**config.mk**
```make
export PLATFORM = ihp-sg13g2
export DESIGN_NAME = muldiv_unit
export DESIGN_NICKNAME = d
export VERILOG_FILES = /design/src/rtl/muldiv_unit.sv
export SDC_FILE = /design/constraint.sdc
export NUM_CORES = 1
export LEC_CHECK = 0
export BUFFER_PORTS_ARGS = -buffer_cell sg13g2_buf_2
export CAP_MARGIN = 20
export CORE_UTILIZATION = 67
export DETAILED_ROUTE_END_ITERATION = 8
export HOLD_SLACK_MARGIN = 0.08
export PLACE_DENSITY = 0.89
export REMOVE_ABC_BUFFERS = 1
export SLEW_MARGIN = 0
export SYNTH_ARGS = -nofsm -noshare
export SYNTH_HDL_FRONTEND = slang
export SYNTH_SLANG_ARGS = --single-unit
export TNS_END_PERCENT = 1
```
**constraint.sdc**
```tcl
create_clock -name clk -period 9.07 [get_ports clk]
set_input_delay 1.814 -clock clk [delete_from_list [all_inputs] [get_ports clk]]
set_output_delay 1.814 -clock clk [all_outputs]
set_load 0.005 [all_outputs]
```
**src/rtl/muldiv_unit.sv**
```systemverilog
// muldiv_unit: iterative 32-bit MULT/MULTU/DIV/DIVU unit that owns the HI/LO registers
module muldiv_unit (
  input  logic        clk,
  input  logic        reset,
  input  logic        start,
  input  logic [1:0]  op,
  input  logic [31:0] a,
  input  logic [31:0] b,
  input  logic        mthi,
  input  logic        mtlo,
  input  logic [31:0] wd,
  output logic        busy,
  output logic        done,
  output logic [31:0] hi,
  output logic [31:0] lo
);
  typedef enum logic [1:0] {IDLE, CALC, FIX} state_t;
  state_t state_q, state_d;
  logic [4:0] cnt_q, cnt_d;
  logic [63:0] acc_q, acc_d;
  logic [31:0] m_q, m_d, a_q, a_d, hi_q, hi_d, lo_q, lo_d;
  logic div_q, div_d, sa_q, sa_d, sb_q, sb_d, dz_q, dz_d, done_q, done_d;
  logic sa, sb, ge;
  logic [31:0] amag, bmag, diff, quo, rem;
  logic [32:0] sum;
  logic [63:0] mul_acc, div_acc, prod;
  always_comb begin
    sa = ~op[0] & a[31];
    sb = ~op[0] & b[31];
    amag = sa ? -a : a;
    bmag = sb ? -b : b;
    sum = {1'b0, acc_q[63:32]} + {1'b0, m_q};
    mul_acc = acc_q[0] ? {sum, acc_q[31:1]} : {1'b0, acc_q[63:1]};
    ge = {1'b0, acc_q[63:31]} >= {2'b0, m_q};
    diff = acc_q[62:31] - m_q;
    div_acc = ge ? {diff, acc_q[30:0], 1'b1} : {acc_q[62:0], 1'b0};
    prod = (sa_q ^ sb_q) ? -acc_q : acc_q;
    quo = (sa_q ^ sb_q) ? -acc_q[31:0] : acc_q[31:0];
    rem = sa_q ? -acc_q[63:32] : acc_q[63:32];
    state_d = state_q;
    cnt_d = cnt_q;
    acc_d = acc_q;
    m_d = m_q;
    a_d = a_q;
    div_d = div_q;
    sa_d = sa_q;
    sb_d = sb_q;
    dz_d = dz_q;
    hi_d = hi_q;
    lo_d = lo_q;
    done_d = 1'b0;
    if (state_q == IDLE && start) begin
      state_d = CALC;
      cnt_d = 5'd0;
      div_d = op[1];
      sa_d = sa;
      sb_d = sb;
      a_d = a;
      dz_d = b == 32'd0;
      m_d = op[1] ? bmag : amag;
      acc_d = {32'd0, op[1] ? amag : bmag};
    end
    if (state_q == IDLE && !start) begin
      hi_d = mthi ? wd : hi_q;
      lo_d = mtlo ? wd : lo_q;
    end
    if (state_q == CALC) begin
      acc_d = div_q ? div_acc : mul_acc;
      cnt_d = cnt_q + 5'd1;
      state_d = cnt_q == 5'd31 ? FIX : CALC;
    end
    if (state_q == FIX) begin
      state_d = IDLE;
      done_d = 1'b1;
      hi_d = !div_q ? prod[63:32] : dz_q ? a_q : rem;
      lo_d = !div_q ? prod[31:0] : dz_q ? 32'hFFFF_FFFF : quo;
    end
  end
  always_ff @(posedge clk or posedge reset) begin
    if (reset) begin
      state_q <= IDLE;
      cnt_q <= 5'd0;
      acc_q <= 64'd0;
      m_q <= 32'd0;
      a_q <= 32'd0;
      div_q <= 1'b0;
      sa_q <= 1'b0;
      sb_q <= 1'b0;
      dz_q <= 1'b0;
      hi_q <= 32'd0;
      lo_q <= 32'd0;
      done_q <= 1'b0;
    end else begin
      state_q <= state_d;
      cnt_q <= cnt_d;
      acc_q <= acc_d;
      m_q <= m_d;
      a_q <= a_d;
      div_q <= div_d;
      sa_q <= sa_d;
      sb_q <= sb_d;
      dz_q <= dz_d;
      hi_q <= hi_d;
      lo_q <= lo_d;
      done_q <= done_d;
    end
  end
  assign busy = state_q != IDLE;
  assign done = done_q;
  assign hi = hi_q;
  assign lo = lo_q;
endmodule

```
After elaboration in Yosys (flattened, before gate mapping)
Index checks and enable logic that the tools add are counted.
- flip-flop bits (word level): 204
- word-level logic and storage cells: 70
- output and inout bits: 66
- equal/unequal tests: 3
- muxes and demuxes: 29
- order comparisons: 1
- bitwise gates (word level): 4
- add/subtract/negate cells: 8
- reductions and logical operators: 13
- operators by type and width (cell ; number):
    $mux W32 ; 16
    $mux W64 ; 6
    $neg A32 Y32 ; 4
    $neg A64 Y64 ; 1
    $add A32 B32 Y33 ; 1
    $ge A33 B32 Y1 ; 1
    $logic_not A32 Y1 ; 1
    $sub A32 B32 Y32 ; 1
    $mux W5 ; 2
    $reduce_bool A2 Y1 ; 5
    $mux W2 ; 4
    $add A5 B1 Y5 const B ; 1
    $eq A5 B5 Y1 const B ; 1
    $reduce_and A2 Y1 ; 2
    $reduce_bool A3 Y1 ; 1
    $and A1 B1 Y1 ; 2
    $eq A2 B1 Y1 const B ; 1
    $eq A2 B2 Y1 const B ; 1
    $logic_and A1 B1 Y1 ; 2
    $logic_not A2 Y1 ; 1
    $logic_not A1 Y1 ; 1
    $mux W1 ; 1
    $not A1 Y1 ; 1
    $xor A1 B1 Y1 ; 1

Depth between registers and ports, before layout
Gate-level depths: netlist (run 1).
- depth in word-level cells: 6
- mapped depth: 21

Worst setup path before layout (run 1)
OpenSTA, ideal clock, no wires.
- path type: input-to-reg
- from: input port b[1]
- to: register acc_q[31]
- slack: 5243 ps
- buffers on the path: 4
- setup time: 128 ps
- data required time: 8942 ps
- cell stages on the path: 16
- data arrival time: 3699 ps
- cell sequence: buf_8 -> or4_1 -> buf_4 -> nor4_2 -> nand4_1 -> nand3b_1 -> buf_4 -> or4_1 -> buf_4 -> nor3_2 -> nand3b_1 -> nor3_2 -> nor2b_2 -> o21ai_1 -> mux2_1 -> o21ai_1
- cells in the longest elaborated chain, start to end: 5
- RTL lines (what ; line ; source):
    from (decl) ; 8 ; input logic [31:0] b,
    $neg A32 Y32 ; 31 ; bmag = sb ? -b : b;
    $mux W32 ; 31 ;
    $mux W32 ; 61 ; acc_d = {32'd0, op[1] ? amag : bmag};
    $mux W64 ; 52 ; if (state_q == IDLE && start) begin
    $mux W64 ; 67 ; if (state_q == CALC) begin
    to (signal assigned) ; 83 ; acc_q <= 64'd0;
    to (signal assigned) ; 96 ; acc_q <= acc_d;
    to (decl) ; 20 ; logic [63:0] acc_q, acc_d;
No other way between the ends. The select of a mux whose other input is x is not followed.
A chain may end at the register's enable or synchronous reset.

Worst setup path in the final report (run 1)
- from: input port a[0]
- to: register acc_q[31]
- cells in the longest elaborated chain, start to end: 5
- RTL lines (what ; line ; source):
    from (decl) ; 7 ; input logic [31:0] a,
    $neg A32 Y32 ; 30 ; amag = sa ? -a : a;
    $mux W32 ; 30 ;
    $mux W32 ; 61 ;
    $mux W64 ; 52 ;
    $mux W64 ; 67 ;
No other way between the ends. The select of a mux whose other input is x is not followed.

==> results of run 1 <==
==> worst min-delay path: cells and delay by family, from the launching register on <==
family,cells,cell delay (ns)
AO/OA/AOI/OAI,1,0.04
AND/OR/NAND/NOR,1,0.04
flip-flops,1,0.18
==> cells by family after synthesis <==
kind of cell	count (synthesis)	synth area share [%]
AO/OA/AOI/OAI	695	22.0
XOR/XNOR	208	9.34
buffers and inverters	445	10.4
flip-flops	204	30.9
multiplexers	67	3.76
AND/OR/NAND/NOR	875	23.5
==> per-layer routing <==
layer | share of wire (%) | up-vias | track usage (%)
Metal5 | 0.60 | - | 0.101
Metal4 | 14 | 66 | 2.43
Metal3 | 42 | 1723 | 25.5
Metal2 | 43 | 9050 | 42.9
Metal1 | - | 8903 | -
==> per-stage QoR <==
stage,total power [mW],instances
floorplan,4.22,2176
global placement,5.04,2596
detailed placement,5.18,2596
CTS,5.97,2630
global route,6.41,2630
finish,6.07,2630
==> synth_stat cells (26+ instances only) <==
cell and number:
buf_2 46, a22oi_1 59, o21ai_1 292, xor2_1 62, nand3_1 63, nor2_1 193, and2_1 39, nand2_1 267
a221oi_1 79, xnor2_1 146, nor3_1 65, buf_1 240, a21oi_1 189, nand2b_1 49, inv_1 124, buf_4 27
a21o_1 71, nor2b_1 32, nor4_1 28, dfrbpq_1 204, nand4_1 26, mux2_1 67, or2_1 35
==> area by class of cell <==
| class | count | area [µm²] | area share (%) |
|---|---|---|---|
| Clock buffer | 33 | 1390 | 4.03 |
| Sequential cell | 204 | 9990 | 29.0 |
| Timing Repair Buffer | 420 | 3350 | 9.74 |
| Clock inverter | 1 | 10.9 | 0.0316 |
| Inverter | 127 | 700 | 2.04 |
| Multi-Input combinational cell | 1845 | 19000 | 55.1 |
==> registers in the layout (all words and copies together) (netlist names) <==
register	count
acc_q	64
a_q	32
hi	32
lo	32
m_q	32
cnt_q	5
state_q	2
div_q	1
done	1
dz_q	1
sa_q	1
sb_q	1
==> power breakdown <==
group,switching (mW),total (mW),internal (mW)
logic,1.89,3.13,1.24
clock network,0.276,0.764,0.487
registers,0.318,2.17,1.85
total,2.48,6.07,3.59
==> path summary, 6_finish.rpt <==
| path | from | to | slack, ns | cells past startpoint |
|---|---|---|---|---|
| setup / recovery | a[0] | acc_q[31] | 4.85 | 14 |
| max in group asynchronous | reset | a_q[30] | 5.69 | 8 |
| setup reg to reg | acc_q[33] | hi[31] | 5.79 | 14 |
| hold / removal | a_q[19] | a_q[19] | 0.29 | 2 |
| hold reg to reg | a_q[19] | a_q[19] | 0.29 | 2 |
| min in group asynchronous | reset | lo[10] | 1.79 | 2 |
==> cells in the final DEF, fill, tap and decap left out, types with 8 or more instances in the layout <==
| cell type | netlist | routed |
|---|---|---|
| inv_1 | 124 | 124 |
| mux2_1 | 67 | 67 |
| nand2b_1 | 49 | 49 |
| buf_16 | 0 | 28 |
| xor2_1 | 62 | 62 |
| and3_1 | 9 | 9 |
| buf_2 | 46 | 168 |
| a22oi_1 | 59 | 59 |
| nand2_1 | 267 | 267 |
| a21oi_1 | 189 | 189 |
| xnor2_1 | 146 | 146 |
| nand3_1 | 63 | 63 |
| nor2b_1 | 32 | 32 |
| and2_1 | 39 | 39 |
| nand3b_1 | 22 | 22 |
| a21o_1 | 71 | 71 |
| o21ai_1 | 292 | 292 |
| a221oi_1 | 79 | 79 |
| nor2_1 | 193 | 193 |
| or2_1 | 35 | 35 |
| nor3_1 | 65 | 65 |
| buf_1 | 240 | 252 |
| nand4_1 | 26 | 26 |
| nor4_1 | 28 | 28 |
| or3_1 | 9 | 9 |
| nor4_2 | 8 | 8 |
| dfrbpq_1 | 204 | 204 |
| or4_1 | 16 | 16 |
==> run summary, run 1 <==
Largest net degree at the start of global routing = 9
Outcome = complete, no violations
Starting DRC count in detailed routing = 1834
Post-synthesis register bit count = 204
CTS tree = built
Setup TNS = 0 ns
Final setup fails = 0
Num CTS Buffers = 31
Worst-Margin Slew = 0.620 ns
Max Buffers Root-to-Sink = 3
Synth top area share = 30.9%
WP data required = 9.25 ns
Crit. End Element = flop
Cell mode on critical path = nor4_2
WS Path Type = primary input to flop
First-pass DRT Iterations = 5
Tapcell Cnt = 0
Power Density = 176 nW/µm²
CP cell instances = buf_2, or4_1, nor4_2, nand4_1, nor4_2, nand2b_1, nor2_1, nand3b_1, nor4_2, inv_1, nor3_1, o21ai_1, mux2_1, o21ai_1
Crit start category = primary input
Drt total wl = 87.3 mm
Gpl congestion = 0.609
Final Cycle Share = 46.6%
WP data arrival = 4.40 ns
Crit path buf inv count = 2
Top Family by Delay on Critical Path = simple AND/OR/NAND/NOR gates
Core ar. = 47300 µm²
Worst min path class = flop to flop
Clk root buf = buf_8
Count of different cell masters after synthesis = 36
DRT Metal2 WL = 37.9 mm
Routed wire length per instance = 33.2 µm
Max incr delay on CP = 0.38 ns
Chip Width = 255 µm
Vias in the first global route = 17943
Post_cts resized = 0
Post-synthesis sequential area ratio = 30.9%
Worst-path maximum fanout = 8
Ranking of synthesized cells by area = dfrbpq_1 (31%), o21ai_1 (8.2%), xnor2_1 (6.6%)
Antenna Cells = 0
H-tree levels = 2
Min Tclk post-route = 4.22 ns
Max-fanout violation count = 0
Setup Skew = 0.0147 ns
Routed via count = 19742
Max cap viols = 0
Post-route setup slack = 4.85 ns
Remaining Overflow, GRT = 0
Initial antenna violation count = 0
Via density = 7.51
Metal4 WL = 12.2 mm
Ratio of cells with drive above 1 in the final layout = 8.67%
RSZ-0062 raised after global routing = false
Pleak = 1030 nW
Detail Route Antenna Nets = 0
Ports = 169
Placement Setup Slack = 4.66 ns
Wire length of the first global-routing pass = 132 mm
Post-CTS Hold Fix Bufs = 0
GRT Util Overall = 17.2%
Most used DFF post-synth = dfrbpq_1
Die area = 64800 µm²
# nets final = 2732
Final core utilization = 72.8%
Area of placed instances = 33000 µm²
Slowest CP cell = nand4_1
Drt drc = 0
Fin. Hold Viols = 0
Slew margin rel. = 75.3%
Syn. warnings = 1
Initial Util = 68.4%
Num rows = 57
Post-DP HPWL = 69.7 mm
Area grow syn2layout = 6.44%
DR WL Metal3 = 36.6 mm
Worst vdd ir = 3330 µV
Worst-skew pair later-pin latency = 0.31 ns
Finished Cell Area = 34400 µm²
Post-Syn Instances = 2494
Port Buffers = 168
Max frequency = 237 MHz
Die H = 255 µm
Num Clock Sinks = 204
Mapped Area = 32300 µm²
Hold Worst Slack = 0.291 ns
Fillers = 2140
Clock transition at path regs = 0.03 ns
Final Slew Violations = 0
Synth area leader = dfrbpq_1
Post-CTS setup buffer count = 0
Mean Syn Cell Area = 13.0 µm²
(Power assumes the default switching activity.)
==> run 2: changes to the inputs <==
--- a/config.mk
+++ b/config.mk
@@ -7,10 +7,10 @@
 export LEC_CHECK = 0
 export BUFFER_PORTS_ARGS = -buffer_cell sg13g2_buf_2
 export CAP_MARGIN = 20
-export CORE_UTILIZATION = 67
+export CORE_UTILIZATION = 62
 export DETAILED_ROUTE_END_ITERATION = 8
 export HOLD_SLACK_MARGIN = 0.08
-export PLACE_DENSITY = 0.89
+export PLACE_DENSITY = 0.83
 export REMOVE_ABC_BUFFERS = 1
 export SLEW_MARGIN = 0
 export SYNTH_ARGS = -nofsm -noshare
==> constraint.sdc (replaced) <==
create_clock -name clk -period 4 [get_ports clk]
set_input_delay 0.8 -clock clk [delete_from_list [all_inputs] [get_ports clk]]
set_output_delay 0.8 -clock clk [all_outputs]
set_load 0.005 [all_outputs]
==> run summary, run 2 (synthesis gave the netlist of run 1 again) <==
Crit start category = flop
WP data required = 4.18 ns (-5.07 ns)
Ratio of cells with drive above 1 in the final layout = 8.64% (-0.026 points)
Initial antenna violation count = 0 (unchanged)
Clock transition at path regs = 0.03 ns (about the same)
Min Tclk post-route = 3.13 ns
Chip Width = 263 µm (+3.4%)
Via density = 7.28 (-3.0%)
Commonest non-fill, non-tap cell in the layout = o21ai_1
Max cap viols = 0 (unchanged)
Die H = 263 µm (+3.4%)
GRT Util Overall = 15.6% (-1.6 points)
Final Slew Violations = 0 (unchanged)
Routed via count = 19215 (-2.7%)
Post-CTS setup buffer count = 0 (unchanged)
First-pass DRT Iterations = 5 (unchanged)
Max frequency = 319 MHz
Worst vdd ir = 9210 µV (+180%)
Register area = 9990 µm² (unchanged)
Starting DRC count in detailed routing = 1876 (+2.3%)
Drt drc = 0 (unchanged)
Antenna Cells = 0 (unchanged)
Crit. End Element = flop
Wire length of the first global-routing pass = 128 mm (-3.4%)
Largest register FFs = 64 (unchanged)
Final core utilization = 66.7% (-6.1 points)
Initial Util = 62.5% (-5.9 points)
Area occupied by multi-input gates = 19000 µm² (unchanged)
Outcome = complete, no violations
Final Cycle Share = 78.3%
Worst-skew pair later-pin latency = 0.31 ns (about the same)
Die area = 69400 µm² (+6.9%)
Largest net degree at the start of global routing = 9 (unchanged)
Power Density = 397 nW/µm² (+120%)
Num CTS Buffers = 31 (unchanged)
Post-CTS Hold Fix Bufs = 0 (unchanged)
Worst-path maximum fanout = 8 (unchanged)
Drt total wl = 84.6 mm (-3.0%)
Detail Route Antenna Nets = 0 (unchanged)
CTS tree = built
Setup TNS = 0 ns (unchanged)
Largest Register = acc_q
Commonest cells after routing, fill and taps aside = o21ai_1 (292), nand2_1 (267), buf_1 (260)
Area grow syn2layout = 6.62%
Pleak = 1270 nW (+24%)
Setup Skew = 0.00770 ns (-0.00703 ns)
RSZ-0062 raised after global routing = false
WP data arrival = 3.31 ns (-1.09 ns)
Post_cts resized = 0 (unchanged)
Num Clock Sinks = 204 (unchanged)
Final setup fails = 0 (unchanged)
Fillers = 2628 (+23%)
Num rows = 60 (+5.3%)
Fin. Hold Viols = 0 (unchanged)
Slew margin rel. = 76.7% (+1.5 points)
Vias in the first global route = 17686 (-1.4%)
Max Buffers Root-to-Sink = 3 (unchanged)
WS Path Type = flop to flop
# nets final = 2740 (+0.29%)
H-tree levels = 2 (unchanged)
Tapcell Cnt = 0 (unchanged)
Max-fanout violation count = 0 (unchanged)
Gpl congestion = 0.599 (-1.5%)
Ports = 169 (unchanged)
Core ar. = 51700 µm² (+9.4%)
Worst-Margin Slew = 0.583 ns (-0.0372 ns)
Remaining Overflow, GRT = 0 (unchanged)
Worst min path class = flop to flop
Post-DP HPWL = 68.8 mm (-1.3%)
Port Buffers = 168 (unchanged)
Routed wire length per instance = 32.1 µm (-3.3%)
Clk root buf = buf_8
==> run 2: through the flow <==
stage / setup WS, ns / instances / power [mW] / area [µm²] / hold WS [ns]
floorplan: -0.465 / 2176 / 9.58 / 29700 / 0.263
global placement: 0.767 / 2604 / 11.5 / 33100 / 0.276
detailed placement: 0.675 / 2604 / 11.7 / 33100 / 0.282
CTS: 0.954 / 2638 / 13.5 / 34500 / 0.290
global route: 0.719 / 2638 / 14.5 / 34500 / 0.305
finish: 0.867 / 2638 / 13.7 / 34500 / 0.288
==> run 2: worst paths after layout <==
path,from,endpoint,slack (ns),depth (start not counted)
min in group asynchronous,reset,lo[7],0.92,2
min,a_q[15],a_q[15],0.29,2
max reg2reg,acc_q[3],hi[30],0.87,14
min reg2reg,a_q[15],a_q[15],0.29,2
max in group asynchronous,reset,acc_q[57],2.00,6
max,acc_q[3],hi[30],0.87,14
==> run 2: layout make-up <==
cell class,instances,area share [%]
multi-input cells,1845,55.0
flip-flops and latches,204,29.0
repair buffers,428,9.90
clock buffers,33,4.03
inverters,127,2.03
clock inverters,1,0.0316
==> run 2: metal layers <==
metal	up-vias	wire [µm]	global-route usage (%)
Metal5	-	207	0.0550
Metal4	29	9960	1.24
Metal3	1359	36300	23.8
Metal2	8907	38100	38.9
Metal1	8920	-	-
==> run 2: worst max-delay path, stage by stage (launching register included) <==
cell	delay, ns
dfrbpq_1	0.22
or4_1	0.27
or4_1	0.27
nor4_2	0.25
and4_1	0.32
nand4_1	0.27
or4_1	0.35
or2_1	0.23
buf_1	0.22
nor2_2	0.13
inv_4	0.07
nor2_2	0.08
or3_1	0.11
a21oi_1	0.11
o21ai_1	0.10
==> run 2: power by group <==
| part | total (mW) | switching [mW] | internal (mW) |
|---|---|---|---|
| clock | 1.74 | 0.637 | 1.10 |
| sequential | 4.89 | 0.684 | 4.20 |
| combinational | 7.04 | 4.20 | 2.84 |
==> run 3: changes to the inputs <==
==> constraint.sdc (replaced) <==
create_clock -name clk -period 3.2 [get_ports clk]
set_input_delay 0.64 -clock clk [delete_from_list [all_inputs] [get_ports clk]]
set_output_delay 0.64 -clock clk [all_outputs]
set_load 0.005 [all_outputs]
==> run summary, run 3 (synthesis gave the netlist of run 1 again) <==
Outcome = complete, no violations
Ratio of cells with drive above 1 in the final layout = 9.03% (+0.39 points)
Register area = 9990 µm² (unchanged)
Wire length of the first global-routing pass = 129 mm (+1.2%)
RSZ-0062 raised after global routing = false
WP data arrival = 3.05 ns (-0.26 ns)
Routed via count = 19412 (+1.0%)
Area grow syn2layout = 7.18%
Slew margin rel. = 78.3% (+1.5 points)
Core ar. = 51700 µm² (unchanged)
Final Slew Violations = 0 (unchanged)
Worst min path class = flop to flop
Die H = 263 µm (unchanged)
Area of placed instances = 33200 µm² (+0.54%)
First-pass DRT Iterations = 5 (unchanged)
Fillers = 2643 (+0.57%)
Chip Width = 263 µm (unchanged)
Largest net degree at the start of global routing = 9 (unchanged)
CTS tree = built
Drt total wl = 85.6 mm (+1.1%)
H-tree levels = 2 (unchanged)
Clk root buf = buf_8
Post_cts resized = 0 (unchanged)
Power Density = 496 nW/µm² (+25%)
Final Cycle Share = 89.5% (+11 points)
Antenna Cells = 0 (unchanged)
Crit start category = flop
Max Buffers Root-to-Sink = 3 (unchanged)
Setup Skew = 0.0192 ns (+0.0115 ns)
Largest Register = acc_q
Remaining Overflow, GRT = 0 (unchanged)
Worst-path maximum fanout = 7 (-1)
DRT Metal2 WL = 38.6 mm (+1.2%)
Ports = 169 (unchanged)
Port Buffers = 168 (unchanged)
Placed instance count = 2623 (+0.73%)
Pleak = 1250 nW (-1.6%)
Gpl congestion = 0.599 (about the same)
Post-DP HPWL = 69.8 mm (+1.5%)
Max-fanout violation count = 0 (unchanged)
Starting DRC count in detailed routing = 1929 (+2.8%)
Max frequency = 349 MHz (+9.4%)
Final core utilization = 67.0% (+0.35 points)
Post-CTS setup buffer count = 0 (unchanged)
Max cap viols = 0 (unchanged)
Worst vdd ir = 15400 µV (+67%)
Final cell count without fillers = 2657 (+0.72%)
Detail Route Antenna Nets = 0 (unchanged)
Tapcell Cnt = 0 (unchanged)
Post-CTS Hold Fix Bufs = 0 (unchanged)
Initial Util = 62.5% (unchanged)
Hold Worst Slack = 0.288 ns (+0.000739 ns)
Fin. Hold Viols = 0 (unchanged)
FF-to-FF setup slack = 0.34 ns (-0.53 ns)
Num rows = 60 (unchanged)
Area occupied by multi-input gates = 19000 µm² (unchanged)
Via density = 7.31 (+0.30%)
Num Clock Sinks = 204 (unchanged)
Crit. End Element = flop
DR WL Metal3 = 36.8 mm (+1.3%)
Commonest cells after routing, fill and taps aside = o21ai_1 (292), nand2_1 (267), buf_1 (267)
Metal4 WL = 9.75 mm (-2.1%)
Vias in the first global route = 18051 (+2.1%)
Routed wire length per instance = 32.2 µm (+0.42%)
Drt drc = 0 (unchanged)
Final Power = 17.2 mW (+26%)
Min Tclk post-route = 2.86 ns (-0.269 ns)
# nets final = 2759 (+0.69%)
GRT Util Overall = 15.8% (+0.20 points)
Num CTS Buffers = 31 (unchanged)
Commonest non-fill, non-tap cell in the layout = o21ai_1
Finished Cell Area = 34600 µm² (+0.52%)
Initial antenna violation count = 0 (unchanged)
WP data required = 3.38 ns (-0.80 ns)
Worst-skew pair later-pin latency = 0.32 ns (about the same)
Clock transition at path regs = 0.03 ns (about the same)
Worst-Margin Slew = 0.544 ns (-0.0387 ns)
Die area = 69400 µm² (unchanged)
WS Path Type = flop to flop
Largest register FFs = 64 (unchanged)
Final setup fails = 0 (unchanged)
==> run 3: cell count changes in the layout (fill, tap and decap cells not counted), sizes merged <==
cell	change
buf	+19
==> run 3: per-layer routing <==
metal	GRT usage [%]	part of all wire [%]
Metal2	39.1	45
Metal3	24.2	43
Metal4	1.44	11
Metal5	0.0450	0.52
==> run 3: through the flow <==
stage / worst slack, ns / setup TNS, ns
2_1_floorplan: -1.11 / -245.54
4_1_cts: 0.395 / 0
3_3_place_gp: 0.275 / 0
3_5_place_dp: 0.215 / 0
5_1_grt: 0.138 / 0
6_report: 0.336 / 0
==> run 3: critical path, cell delays in order, from the launching register on <==
cell      delay [ns]
dfrbpq_1        0.26
or4_1           0.24
or4_1           0.26
nor4_2          0.15
and4_1          0.24
nand4_1         0.21
or4_1           0.36
or2_1           0.25
buf_1           0.19
nor3_1          0.13
nor2_1          0.08
a21oi_1         0.10
nor4_1          0.07
a221oi_1        0.10
o21ai_1         0.08
==> run 3: report_power, final <==
group          internal, mW  switching (mW)  total [mW]
combinational          3.60            5.27        8.87
clock                  1.38           0.784        2.17
sequential             5.26           0.912        6.17
==> run 3: final timing paths <==
check / cells after the start / to / start
max: 14 / hi[5] / acc_q[1]
min: 2 / a_q[19] / a_q[19]
max reg2reg: 14 / hi[5] / acc_q[1]
min reg2reg: 2 / a_q[19] / a_q[19]
max in group asynchronous: 6 / done / reset
min in group asynchronous: 3 / hi[2] / reset
==> run 3: cell type report <==
type                       instances  share of cell area, %
sequential                       204                   28.8
timing repair buffer             447                   10.4
clock inverter                     1                 0.0314
inverter                         127                   2.02
clock buffer                      33                   4.01
multi-input combinational       1845                   54.7
